[src/rtl/lstm_seq_driver.sv]
// Sequential driver for a combinational LSTM cell.
// Each accepted X sample is presented to the cell together with the recurrent
// state (c, h). The cell outputs are captured after CELL_LAT cycles and streamed
// out with valid/ready. The recurrent state is cleared at sequence end (x_last or
// step-count overflow) and by seq_clr while idle.
module lstm_seq_driver #(
  parameter int DATA_WIDTH  = 16,
  parameter int FRACT_WIDTH = 8,
  parameter int CELL_LAT    = 1,
  parameter int MAX_STEPS   = 64,
  localparam int SW = (MAX_STEPS > 1) ? $clog2(MAX_STEPS) : 1,
  localparam int WW = (CELL_LAT > 1) ? $clog2(CELL_LAT) : 1
) (
  input  logic                  i_clk,
  input  logic                  i_rst_n,
  input  logic                  i_seq_clr,
  input  logic                  i_x_valid,
  output logic                  o_x_ready,
  input  logic [DATA_WIDTH-1:0] i_x_data,
  input  logic                  i_x_last,
  output logic [DATA_WIDTH-1:0] o_cell_x,
  output logic [DATA_WIDTH-1:0] o_cell_c_in,
  output logic [DATA_WIDTH-1:0] o_cell_h_in,
  input  logic [DATA_WIDTH-1:0] i_cell_c_out,
  input  logic [DATA_WIDTH-1:0] i_cell_h_out,
  output logic                  o_h_valid,
  input  logic                  i_h_ready,
  output logic [DATA_WIDTH-1:0] o_h_data,
  output logic [DATA_WIDTH-1:0] o_c_data,
  output logic                  o_h_last,
  output logic [SW-1:0]         o_step_cnt,
  output logic                  o_ovf_err
);

  // The fixed-point format belongs to the cell; the driver only moves words.
  // These empty blocks flag nonsensical parameter sets in the elaborated hierarchy.
  generate
    if (FRACT_WIDTH >= DATA_WIDTH) begin : g_fract_not_below_word
    end
    if (CELL_LAT < 1 || MAX_STEPS < 2) begin : g_bad_timing_params
    end
  endgenerate

  typedef enum logic [1:0] {
    ST_IDLE = 2'd0,
    ST_EVAL = 2'd1,
    ST_OUT  = 2'd2
  } state_t;

  state_t                r_state;
  state_t                w_state_next;
  logic [DATA_WIDTH-1:0] r_x;
  logic [DATA_WIDTH-1:0] r_c;
  logic [DATA_WIDTH-1:0] r_h;
  logic                  r_last;
  logic [WW-1:0]         r_wait_cnt;
  logic [DATA_WIDTH-1:0] r_h_data;
  logic [DATA_WIDTH-1:0] r_c_data;
  logic                  r_h_valid;
  logic                  r_h_last;
  logic [SW-1:0]         r_step_cnt;
  logic                  r_ovf_err;

  logic w_idle;
  logic w_accept;
  logic w_clr;
  logic w_eval_done;
  logic w_at_max;
  logic w_seq_end;
  logic w_out_take;

  assign w_idle      = (r_state == ST_IDLE);
  assign w_accept    = w_idle & i_x_valid;
  assign w_clr       = w_idle & i_seq_clr;
  assign w_eval_done = (r_state == ST_EVAL) && (r_wait_cnt == '0);
  assign w_at_max    = (r_step_cnt == SW'(MAX_STEPS - 1));
  assign w_seq_end   = r_last | w_at_max;
  assign w_out_take  = (r_state == ST_OUT) & i_h_ready;

  // Ready is suppressed while reset is held so nothing is offered mid-reset.
  assign o_x_ready   = w_idle & i_rst_n;
  assign o_cell_x    = r_x;
  assign o_cell_c_in = r_c;
  assign o_cell_h_in = r_h;
  assign o_h_valid   = r_h_valid;
  assign o_h_data    = r_h_data;
  assign o_c_data    = r_c_data;
  assign o_h_last    = r_h_last;
  assign o_step_cnt  = r_step_cnt;
  assign o_ovf_err   = r_ovf_err;

  // FSM state register.
  always_ff @(posedge i_clk or negedge i_rst_n) begin
    if (!i_rst_n) r_state <= ST_IDLE;
    else          r_state <= w_state_next;
  end

  // FSM next-state: IDLE -> EVAL on accept, EVAL -> OUT when the hold expires,
  // OUT -> IDLE once downstream takes the result.
  always_comb begin
    w_state_next = r_state;
    case (r_state)
      ST_IDLE: if (i_x_valid)   w_state_next = ST_EVAL;
      ST_EVAL: if (w_eval_done) w_state_next = ST_OUT;
      ST_OUT:  if (i_h_ready)   w_state_next = ST_IDLE;
      default:                  w_state_next = ST_IDLE;
    endcase
  end

  // Capture the accepted sample and arm the cell-latency hold counter.
  always_ff @(posedge i_clk or negedge i_rst_n) begin
    if (!i_rst_n) begin
      r_x        <= '0;
      r_last     <= 1'b0;
      r_wait_cnt <= '0;
    end else if (w_accept) begin
      r_x        <= i_x_data;
      r_last     <= i_x_last;
      r_wait_cnt <= WW'(CELL_LAT - 1);
    end else if (r_state == ST_EVAL && r_wait_cnt != '0) begin
      r_wait_cnt <= r_wait_cnt - WW'(1);
    end
  end

  // Recurrent state: idle clear wins over nothing else pending; the capture
  // edge either carries the cell result forward or zeroes it at sequence end.
  always_ff @(posedge i_clk or negedge i_rst_n) begin
    if (!i_rst_n) begin
      r_c <= '0;
      r_h <= '0;
    end else if (w_clr) begin
      r_c <= '0;
      r_h <= '0;
    end else if (w_eval_done) begin
      r_c <= w_seq_end ? '0 : i_cell_c_out;
      r_h <= w_seq_end ? '0 : i_cell_h_out;
    end
  end

  // Output stage: load on the capture edge, hold until the handshake.
  always_ff @(posedge i_clk or negedge i_rst_n) begin
    if (!i_rst_n) begin
      r_h_data  <= '0;
      r_c_data  <= '0;
      r_h_valid <= 1'b0;
      r_h_last  <= 1'b0;
    end else if (w_eval_done) begin
      r_h_data  <= i_cell_h_out;
      r_c_data  <= i_cell_c_out;
      r_h_valid <= 1'b1;
      r_h_last  <= w_seq_end;
    end else if (w_out_take) begin
      r_h_valid <= 1'b0;
      r_h_last  <= 1'b0;
    end
  end

  // Step index advances when a result leaves; wraps to 0 after a sequence end.
  always_ff @(posedge i_clk or negedge i_rst_n) begin
    if (!i_rst_n)        r_step_cnt <= '0;
    else if (w_clr)      r_step_cnt <= '0;
    else if (w_out_take) r_step_cnt <= r_h_last ? '0 : r_step_cnt + SW'(1);
  end

  // Sticky overflow flag: a sequence ran to MAX_STEPS without x_last.
  always_ff @(posedge i_clk or negedge i_rst_n) begin
    if (!i_rst_n)                              r_ovf_err <= 1'b0;
    else if (w_clr)                            r_ovf_err <= 1'b0;
    else if (w_eval_done && w_at_max && !r_last) r_ovf_err <= 1'b1;
  end

endmodule

[config.mk]
export PLATFORM = asap7
export DESIGN_NAME = lstm_seq_driver
export DESIGN_NICKNAME = d
export VERILOG_FILES = /design/src/rtl/lstm_seq_driver.sv
export SDC_FILE = /design/constraint.sdc
export NUM_CORES = 1
export LEC_CHECK = 0
export BUFFER_PORTS_ARGS = -buffer_cell BUFx2_ASAP7_75t_R
export CAP_MARGIN = 20
export CELL_PAD_IN_SITES_DETAIL_PLACEMENT = 1
export CELL_PAD_IN_SITES_GLOBAL_PLACEMENT = 1
export CORE_ASPECT_RATIO = 1.1
export CORE_MARGIN = 2
export CORE_UTILIZATION = 44
export CORNER = TC
export CTS_CLUSTER_DIAMETER = 40
export DETAILED_ROUTE_END_ITERATION = 10
export PLACE_DENSITY = 0.84
export SLEW_MARGIN = 10
export SYNTH_ARGS = -nofsm -noshare
export SYNTH_HDL_FRONTEND = slang
export SYNTH_SLANG_ARGS = --single-unit
[constraint.sdc]
# times in ps, capacitances in fF
create_clock -name i_clk -period 720 [get_ports i_clk]
set_input_delay 72 -clock i_clk [delete_from_list [all_inputs] [get_ports i_clk]]
set_output_delay 72 -clock i_clk [all_outputs]
set_load 1 [all_outputs]
* Word-level counts from Yosys, hierarchy flattened
Index checks and enable logic that the tools add are counted.
Word-level totals: register bits after elaboration 93, bits of input ports 54, logic and storage cells 58
Cells by class: add/subtract/negate cells 2, equal/unequal tests 6, muxes and demuxes 20, bitwise logic cells 6, reductions and logical operators 12
Operators with widths (number):
- $mux W16 | 6
- $mux W6 | 3
- $reduce_bool A2 Y1 | 5
- $mux W1 | 7
- $add A6 B1 Y6 const B | 1
- $eq A6 B6 Y1 const B | 1
- $mux W2 | 3
- $ne A2 B2 Y1 const B | 3
- $pmux W2 S3 | 1
- $and A1 B1 Y1 | 4
- $logic_and A1 B1 Y1 | 4
- $reduce_and A3 Y1 | 1
- $eq A2 B1 Y1 const B | 1
- $eq A2 B2 Y1 const B | 1
- $logic_not A2 Y1 | 1
- $logic_not A1 Y1 | 1
- $not A1 Y1 | 1
- $or A1 B1 Y1 | 1
- $sub A1 B1 Y1 const B | 1

* Longest topological paths before layout
Gate-level depths: netlist of run 1.
depth in word-level cells 6, mapped depth 6, depth with buffers taken out 4

* Worst setup path before layout of run 1
OpenSTA, ideal clock, no wires.
path kind reg-to-reg, from reg r_step_cnt[0], in the netlist o_step_cnt[0], to reg r_ovf_err, in the netlist o_ovf_err, setup time 27.8 ps, arrival 207.9 ps, required time 692.2 ps, slack 484.3 ps, cell stages (with the launch flop) 5, path buffers 1, period minus slack after synthesis 235.7 ps, cell sequence DFFASRHQNx1 OR4x2 OR3x2 BUFx6f OAI22x1
On the way: cells in the longest elaborated chain, start to end 4
Ends and longest elaborated chain:
- start, declared | RTL line 61 | logic [SW-1:0] r_step_cnt;
- start signal, assigned | RTL line 162 | else if (w_out_take) r_step_cnt <= r_h_last ? '0 : r_step_cnt + SW'(1);
- $eq A6 B6 Y1 | RTL line 76 | assign w_at_max = (r_step_cnt == SW'(MAX_STEPS - 1));
- $logic_and A1 B1 Y1 (2 in series) | RTL line 169 | else if (w_eval_done && w_at_max && !r_last) r_ovf_err <= 1'b1;
- $reduce_bool A2 Y1 (no line)
- end signal, assigned | RTL line 167 | if (!i_rst_n) r_ovf_err <= 1'b0;
- end signal, assigned | RTL line 168 | else if (w_clr) r_ovf_err <= 1'b0;
- end signal, assigned | RTL line 169
- end, declared | RTL line 62 | logic r_ovf_err;
Every way passes these cells. A chain may end at the register's enable or synchronous reset.

* Worst setup path in the final report of run 1
from reg r_state[1], to reg r_h_last, in the netlist o_h_last
On the way: cells in the longest elaborated chain, start to end 3
Ends and longest elaborated chain:
- start, declared | RTL line 50 | state_t r_state;
- start signal, assigned | RTL line 95 | else r_state <= w_state_next;
- $eq A2 B2 Y1 / $eq A2 B1 Y1 (equally long branches) | RTL line 78, 75
- $and A1 B1 Y1 / $logic_and A1 B1 Y1 (equally long branches) | RTL line 78, 75
- $reduce_bool A2 Y1 (no line) / $mux W1 (equally long branches)
- end signal, assigned | RTL line 151 | r_h_last <= w_seq_end;
- end, declared | RTL line 60 | logic r_h_last;
Several ways; a longest one is shown, not always the timed one.

==> flow_metrics.env, run 1 <==
export IMPL_syn_inst=386
export IMPL_fillerInstances=985
export IMPL_grt_max_degree=51
export IMPL_power_share_sequential_pct=41.2
export IMPL_drv_slew=0
export IMPL_cts_htree_levels=3
export IMPL_clock_latency_ps=64
export IMPL_drt_iter0_markers=100
export IMPL_use_m2_pct=14.9
export IMPL_r2r_start="r_state[1]"
export IMPL_hpwl_mm=1.12
export IMPL_ios=144
export IMPL_reg2reg_depth=4
export IMPL_ctsResizeCount=0
export IMPL_synth_top_area_share_pct=60.3
export IMPL_grtUsageTotal_pct=7.22
export IMPL_ir_drop_v=0.00325
export IMPL_setup_tns_ps=0
export IMPL_die_area_um2=241
export IMPL_use_m3_pct=13.7
export IMPL_path_clk_slew_ps=27
export IMPL_cts_setup_buffers=0
export IMPL_io_buffer_count=143
export IMPL_min_path_type="in -> async"
export IMPL_final_setup_viol_count=0
export IMPL_grt_use_m4_pct=4.76
export IMPL_switching_share_pct=35.1
export IMPL_wl_per_cell_um=2.07
export IMPL_cts_tree="done"
export IMPL_status="finished clean"
export IMPL_cts_buffer_depth=2
export IMPL_combPwrFrac_pct=45.0
export IMPL_syn_to_final_growth_pct=29.4
export IMPL_core_um2=130
export IMPL_arrival_ps=377
export IMPL_path_class="reg -> reg"
export IMPL_switchingPower_w=0.000238
export IMPL_drc=0
export IMPL_dp_slack_ps=390
export IMPL_ys_ff_latch=93
export IMPL_avgViaCountPerCell=6.15
export IMPL_holdWs_ps=18.8
export IMPL_wl_m4_um=203
export IMPL_hold_violations=0
export IMPL_period_minus_slack_ps=332
export IMPL_synth_area_leaders="DFFASRHQNx1 60%, AO21x1 8.1%, INVx1 6.9%"
export IMPL_routed_wl_mm=1.46
export IMPL_relSlewSlack_pct=19.9
export IMPL_syn_avg_cell_area_um2=0.152
export IMPL_synth_area_um2=58.5
export IMPL_nets=666
export IMPL_fin_ws_ps=388
export IMPL_rr_endpoint="o_h_last"
export IMPL_gr_max_usage_layer="M2"
export IMPL_drtPass1Iterations=4
export IMPL_postRouteAntennaNets=0
export IMPL_m2Wirelength_um=527
export IMPL_intPower_w=0.000440
export IMPL_numCtsBuffers=9
export IMPL_clock_sinks=93
export IMPL_leakage_nw=47.6
export IMPL_synth_top_cell_by_area="DFFASRHQNx1"
export IMPL_fp_dieW_um=15.0
export IMPL_tightest_slew_ps=256
export IMPL_antenna_cells=0
export IMPL_cts_hold_buf=0
export IMPL_wl_m3_um=663
export IMPL_power_share_clock_pct=13.8
export IMPL_grt_pass1_wl_mm=2.25
export IMPL_route_vias_total=4338
export IMPL_startpoint_type="register"
export IMPL_row_count=44
export IMPL_reg2reg_slack_ps=388
export IMPL_max_cap_viol_count=0
export IMPL_power_density_nw_per_um2=8960
export IMPL_ys_types=26
export IMPL_layout_drive_gt1_share_pct=34.0
export IMPL_cp_required_ps=765
export IMPL_grt_pass1_vias=4119
export IMPL_cts_root_buf="BUFx4"
export IMPL_finClkSkew_ps=3.91
export IMPL_fmax_mhz=3010
export IMPL_end_kind="register"
export IMPL_grt_ovfl_total=0
export IMPL_period_share_pct=46.1
export IMPL_synth_warnings=1
export IMPL_die_h_um=16.1
export IMPL_yosysSeqAreaShare_pct=60.3
export IMPL_cp_max_fo=35
export IMPL_initial_core_util_pct=45.1
export IMPL_finalWeightedCongestion=0.552
export IMPL_rsz0062_at_grt="no"
-- logic make-up (layout without fill, tap and decap cells) --
logic type | after synthesis | in the layout | synth area share [%]
buf+inv | 115 | 254 | 10.2
simple gates | 79 | 79 | 12.1
other cells | 1 | 93 | 0.0748
flops | 93 | 93 | 60.3
compound gates | 98 | 98 | 17.3
-- Yosys cell counts --
cell / count
NAND2x1: 4
AO32x1: 32
NOR2x1: 22
AND3x1: 7
OA211x2: 1
INVx2: 1
AO21x1: 54
OAI22x1: 1
AOI21x1: 2
BUFx6f: 3
TIEHIx1: 1
AND3x4: 1
AND2x2: 39
BUFx3: 4
OA31x2: 2
OR2x2: 1
AO221x1: 3
OR3x1: 2
BUFx2: 15
OR4x2: 1
AND4x1: 1
INVx1: 92
DFFASRHQNx1: 93
OR3x2: 1
OAI21x1: 1
OA21x2: 2
-- sequential cells by signal, indices dropped and copies added (netlist names) --
name and cells:
o_step_cnt 6, o_ovf_err 1, o_h_last 1, o_cell_x 16, o_h_valid 1, o_h_data 16
r_last 1, o_c_data 16, o_cell_h_in 16, r_wait_cnt 1, r_state 2, o_cell_c_in 16
-- per-stage QoR --
| stage | total power, W | util (%) | instance area [um2] | cells |
|---|---|---|---|---|
| after global routing | 0.000709 | 58.4 | 75.7 | 705 |
| after detailed placement | 0.000594 | 57.0 | 73.8 | 689 |
| after CTS | 0.000686 | 58.4 | 75.7 | 705 |
| after global placement | 0.000586 | 57.0 | 73.8 | 689 |
| final | 0.000678 | 58.4 | 75.7 | 705 |
| after floorplan | 0.000485 | - | 62.5 | 478 |
-- worst max-delay path, stage by stage, from the launching register on --
cell,delay [ps]
DFFASRHQNx1,94
INVx1,31
OR3x1,121
OA21x2,52
AOI21x1,13
-- power groups by stage --
stage,Clock [W],Sequential (W),Combinational (W)
floorplan,0,0.000276,0.000209
CTS,0.0000953,0.000280,0.000311
finish,0.0000935,0.000279,0.000305
detailed placement,0,0.000284,0.000309
global route,0.0000995,0.000283,0.000326
global placement,0,0.000283,0.000304
-- worst max path at each step --
stage	startpoint	to	slack, ps	cells past startpoint
2_1_floorplan	o_step_cnt[0]	o_ovf_err	484	4
3_3_place_gp	r_state[1]	o_h_last	391	4
3_5_place_dp	r_state[1]	o_h_last	390	4
4_1_cts	r_state[1]	o_h_last	391	4
5_1_grt	r_state[1]	o_h_last	378	4
6_report	r_state[1]	o_h_last	388	4
-- final cells by class --
cell class / instances / area [um2] / share of cell area [%]
Clock inverter: 2 / 0.160 / 0.212
Sequential cell: 93 / 35.3 / 46.6
Multi-Input combinational cell: 177 / 17.2 / 22.8
Inverter: 93 / 4.08 / 5.39
Clock buffer: 14 / 1.72 / 2.27
Timing Repair Buffer: 145 / 10.6 / 14.0
Tap cell: 88 / 2.57 / 3.39
Tie cell: 93 / 4.07 / 5.37
-- layout by cell type, fill, tap and decap left out --
cell / instances
OR4x2: 1
OA21x2: 2
OR2x2: 1
AO32x1: 32
DFFASRHQNx1: 93
OA211x2: 1
AND3x1: 7
AND2x2: 39
NOR2x1: 22
BUFx8: 3
OAI21x1: 1
INVx3: 1
BUFx4: 9
OAI22x1: 1
AO221x1: 3
INVx2: 1
OR3x2: 1
NAND2x1: 4
AND3x4: 1
INVx4: 1
TIEHIx1: 93
AOI21x1: 2
OR3x1: 2
AO21x1: 54
OA31x2: 2
BUFx2: 143
AND4x1: 1
BUFx10: 1
INVx1: 92
BUFx3: 3
-- layer usage --
metal,vias up,part of all wire (%)
M5,0,4.2
M1,1591,-
M4,78,14
M2,2385,36
M3,284,46
M6,0,0
M7,-,0
No activity file was read; power rests on OpenSTA's default activity.
==> run 2: changes to the inputs <==
Settings changed: CORE_UTILIZATION 44 to 37, PLACE_DENSITY 0.84 to 0.76.
Clock period 720 ps to 280 ps, I/O delays scaled along.
==> flow_metrics.env, run 2 (same netlist as run 1, synthesis figures left out) <==
export IMPL_status="finished clean"
export IMPL_layout_common_cells="246 x BUFx2, 93 x DFFASRHQNx1, 93 x TIEHIx1, 92 x INVx1, 54 x AO21x1"
export IMPL_grt_pass1_wl_mm=2.58
export IMPL_layout_commonest_cell="BUFx2"
export IMPL_cp_slowest_cell="DFFASRHQNx1"
export IMPL_finClkSkew_ps=4.54
export IMPL_min_path_type="in -> reg"
export IMPL_routed_wl_mm=1.71
export IMPL_cp_cell_sequence="OR4x2 -> OR3x4 -> AO32x1"
export IMPL_path_class="reg -> reg"
export IMPL_grtUsageTotal_pct=7.30
export IMPL_cts_buffer_depth=2
export IMPL_ios=144
export IMPL_postRouteAntennaNets=0
export IMPL_power_density_nw_per_um2=21200
export IMPL_die_h_um=17.2
export IMPL_clock_latency_ps=65
export IMPL_wl_per_cell_um=2.08
export IMPL_cp_max_fo=34
export IMPL_cts_htree_levels=3
export IMPL_avgViaCountPerCell=6.04
export IMPL_startpoint_type="register"
export IMPL_ir_drop_v=0.00466
export IMPL_row_count=48
export IMPL_arrival_ps=329
export IMPL_path_clk_slew_ps=27
export IMPL_placed_cell_area_um2=74.9
export IMPL_hold_violations=0
export IMPL_max_cap_viol_count=0
export IMPL_drtPass1Iterations=4
export IMPL_drt_iter0_markers=129
export IMPL_cts_tree="done"
export IMPL_cts_setup_buffers=0
export IMPL_leakage_nw=55.3
export IMPL_syn_to_final_growth_pct=43.3
export IMPL_setup_tns_ps=0
export IMPL_tightest_slew_ps=137
export IMPL_drv_slew=0
export IMPL_initial_core_util_pct=37.8
export IMPL_route_vias_total=4966
export IMPL_drc=0
export IMPL_fp_dieW_um=16.0
export IMPL_io_buffer_count=143
export IMPL_clock_sinks=93
export IMPL_grt_max_degree=41
export IMPL_cp_required_ps=339
export IMPL_relSlewSlack_pct=57.3
export IMPL_period_minus_slack_ps=270
export IMPL_period_share_pct=96.3
export IMPL_finalWeightedCongestion=0.545
export IMPL_stdcell_area_um2=83.8
export IMPL_layout_drive_gt1_share_pct=43.9
export IMPL_nets=775
export IMPL_grt_pass1_vias=4744
export IMPL_critPathMaxStageDelay_ps=75
export IMPL_hpwl_mm=1.16
export IMPL_rsz0062_at_grt="no"
export IMPL_numCtsBuffers=9
export IMPL_grt_ovfl_total=0
export IMPL_utilization_pct=54.2
export IMPL_die_area_um2=275
export IMPL_antenna_cells=0
export IMPL_cts_root_buf="BUFx4"
export IMPL_final_setup_viol_count=0
export IMPL_end_kind="register"
export IMPL_fmax_mhz=3710
export IMPL_core_um2=155
==> run 2: changes by cell type in the layout (fill, tap and decap cells not counted) <==
cell	before	now
INVx3	1	2
INVx5	0	1
BUFx3	3	9
OR3x4	0	1
OR3x2	1	0
BUFx2	143	246
BUFx10	1	0
INVx4	1	0
BUFx6f	0	2
BUFx8	3	1
==> run 2: power by group <==
group	switching, W	internal, W
sequential	0.0000828	0.000629
combinational	0.000428	0.000422
clock	0.000129	0.0000856
total	0.000639	0.00114
==> run 2: what timing repair did <==
| item | 4_1_cts | 5_1_grt |
|---|---|---|
| hold endpoints to repair | 109 | 12 |
| setup endpoints to repair | 0 | 6 |
| resized for setup | 0 | 1 |
| hold buffers | 89 | 12 |
==> run 2: worst max-delay path: cells and delay by family, from the launching register on <==
family | cells | cell delay [ps]
simple gates | 2 | 129
flops | 1 | 75
compound gates | 1 | 44
==> run 2: layout make-up <==
class	instances	area [um2]
fill	1150	70.8
multi-input combinational	177	17.3
sequential	93	35.3
clock buffer	13	1.31
timing repair buffer	254	18.8
clock inverter	3	0.248
inverter	93	4.08
tie	93	4.07
tap	96	2.80
==> run 2: routing by layer <==
metal / track usage (%) / up-vias / wire length, um
M2: 14.6 / 2739 / 610
M7: 0 / - / 0
M4: 4.45 / 73 / 221
M5: 2.18 / 0 / 65
M3: 14.5 / 345 / 809
M6: 0 / 0 / 0
M1: - / 1809 / -
==> run 2: worst paths after layout <==
check / depth (start not counted) / slack (ps) / endpoint / start
setup / recovery: 3 / 10 / o_cell_h_in[8] / o_step_cnt[3]
hold / removal: 3 / 3 / o_cell_h_in[8] / i_cell_h_out[8]
setup reg to reg: 3 / 10 / o_cell_h_in[8] / o_step_cnt[3]
hold reg to reg: 1 / 57 / o_ovf_err / o_ovf_err
max in group asynchronous: 3 / 225 / o_cell_c_in[13] / i_rst_n
min in group asynchronous: 3 / 5 / o_c_data[13] / i_rst_n
==> run 2: metrics by stage <==
step           hold WS [ps]  total power, W  instances  worst slack, ps
3_5_place_dp           40.2         0.00155        705             16.9
2_1_floorplan          6.84         0.00125        478             44.3
4_1_cts               0.225         0.00178        810             10.9
5_1_grt               0.390         0.00186        822             5.28
3_3_place_gp           40.1         0.00154        705             19.9
6_report               3.49         0.00178        822             10.4
==> run 3: changes to the inputs <==
Settings changed: CORE_UTILIZATION 37 to 38, CTS_BUF_LIST from default to BUFx8_ASAP7_75t_R, PLACE_DENSITY 0.76 to 0.77, REMOVE_ABC_BUFFERS from default to 1.
==> flow_metrics.env, run 3 (same netlist as run 1, synthesis figures left out) <==
export IMPL_status="complete, but fails checks"
export IMPL_violations="negative hold slack"
export IMPL_grt_use_m4_pct=4.61
export IMPL_power_density_nw_per_um2=22500
export IMPL_cp_cell_sequence="OR4x2 -> OR3x4 -> AO32x1"
export IMPL_holdWs_ps=-3.08
export IMPL_cts_htree_levels=3
export IMPL_drc=0
export IMPL_clock_latency_ps=55
export IMPL_max_cap_viol_count=0
export IMPL_hpwl_mm=1.18
export IMPL_die_area_um2=269
export IMPL_final_setup_viol_count=0
export IMPL_layout_drive_gt1_share_pct=39.4
export IMPL_gr_max_usage_layer="M3"
export IMPL_nets=724
export IMPL_cts_tree="done"
export IMPL_cts_setup_buffers=0
export IMPL_wl_per_cell_um=2.18
export IMPL_antenna_cells=0
export IMPL_fp_dieW_um=15.8
export IMPL_period_minus_slack_ps=269
export IMPL_routed_wl_mm=1.67
export IMPL_route_vias_total=4757
export IMPL_grt_ovfl_total=0
export IMPL_drt_iter0_markers=114
export IMPL_io_buffer_count=143
export IMPL_grt_max_degree=94
export IMPL_relSlewSlack_pct=35.9
export IMPL_stdcell_area_um2=80.6
export IMPL_core_um2=149
export IMPL_path_class="reg -> reg"
export IMPL_grt_pass1_wl_mm=2.53
export IMPL_placed_cell_area_um2=74.8
export IMPL_die_h_um=17.0
export IMPL_fmax_mhz=3710
export IMPL_fillerInstances=1087
export IMPL_grt_pass1_vias=4629
export IMPL_leakage_nw=52.8
export IMPL_use_m3_pct=15.3
export IMPL_cts_buffer_depth=2
export IMPL_syn_to_final_growth_pct=37.8
export IMPL_startpoint_type="register"
export IMPL_drtPass1Iterations=4
export IMPL_drv_slew=0
export IMPL_cts_root_buf="BUFx8"
export IMPL_end_kind="register"
export IMPL_arrival_ps=319
export IMPL_hold_violations=7
export IMPL_clock_sinks=93
export IMPL_period_share_pct=96.1
export IMPL_cp_max_fo=34
export IMPL_ios=144
export IMPL_use_m2_pct=14.2
export IMPL_cp_required_ps=329
export IMPL_row_count=47
export IMPL_critPathMaxStageDelay_ps=74
export IMPL_min_path_type="in -> async"
export IMPL_finClkSkew_ps=2.85
export IMPL_cp_slowest_cell="DFFASRHQNx1"
export IMPL_layout_common_cells="193 x BUFx2, 94 x INVx1, 93 x DFFASRHQNx1, 93 x TIEHIx1, 54 x AO21x1"
export IMPL_ir_drop_v=0.00599
export IMPL_initial_core_util_pct=39.2
export IMPL_layout_commonest_cell="BUFx2"
export IMPL_tightest_slew_ps=205
export IMPL_avgViaCountPerCell=6.19
export IMPL_finalWeightedCongestion=0.575
export IMPL_postRouteAntennaNets=0
export IMPL_grtUsageTotal_pct=7.53
export IMPL_rsz0062_at_grt="no"
export IMPL_path_clk_slew_ps=18
export IMPL_numCtsBuffers=9
[run 3: changes by cell type in the layout (fill, tap and decap cells not counted), sizes merged]
cell | previous run | this run
BUF | 267 | 212
INV | 96 | 100
[run 3: where the power goes]
| part | total [W] | internal, W | switching, W |
|---|---|---|---|
| registers | 0.000714 | 0.000631 | 0.0000826 |
| clock network | 0.000261 | 0.000120 | 0.000142 |
| logic | 0.000836 | 0.000413 | 0.000423 |
[run 3: routing by layer]
metal  vias up  share of wire (%)  wire length, um
M1        1707                  -                -
M2        2612                 33              550
M3         346                 47              785
M4          92                 14              228
M5           0                6.5              109
M6           0                  0                0
M7           -                  0                0
[run 3: path summary, 6_finish.rpt]
kind,endpoint,cells past startpoint,slack (ps),from
max reg2reg,o_cell_h_in[4],3,11,o_step_cnt[2]
max in group asynchronous,o_cell_c_in[0],2,212,i_rst_n
max,o_cell_h_in[4],3,11,o_step_cnt[2]
min in group i_clk,o_cell_x[7],3,9,i_x_data[7]
min,o_c_data[15],2,-3,i_rst_n
min reg2reg,o_ovf_err,1,59,o_ovf_err
[run 3: worst max-delay path: cells and delay by family (launching register included)]
kind	cells	cell delay (ps)
compound gates	1	45
flops	1	74
simple gates	2	131
[run 3: what timing repair did]
action | CTS | global route
resized for setup | 0 | 1
hold endpoints to repair | 51 | 0
hold buffers | 51 | 0
endpoints found under the setup margin | 0 | 2
[run 3: cell type report]
cell class	count	area [um2]	area share, %
clock buffers	9	1.57	1.95
clock inverters	7	0.525	0.651
inverters	93	4.08	5.06
multi-input cells	177	17.3	21.4
flip-flops and latches	93	35.3	43.7
well taps	94	2.74	3.40
tie cells	93	4.07	5.05
repair buffers	203	15.1	18.8
[run 3: metrics by stage]
step | instances | worst slack [ps] | setup TNS, ps | utilization, % | power (W)
2_1_floorplan | 456 | -18.8 | -201 | - | 0.00121
3_3_place_gp | 702 | 20.4 | 0 | 50.1 | 0.00154
3_5_place_dp | 702 | 13.8 | 0 | 50.1 | 0.00155
4_1_cts | 769 | 12.3 | 0 | 54.0 | 0.00183
5_1_grt | 769 | 7.45 | 0 | 54.0 | 0.00189
6_report | 769 | 10.8 | 0 | 54.0 | 0.00181
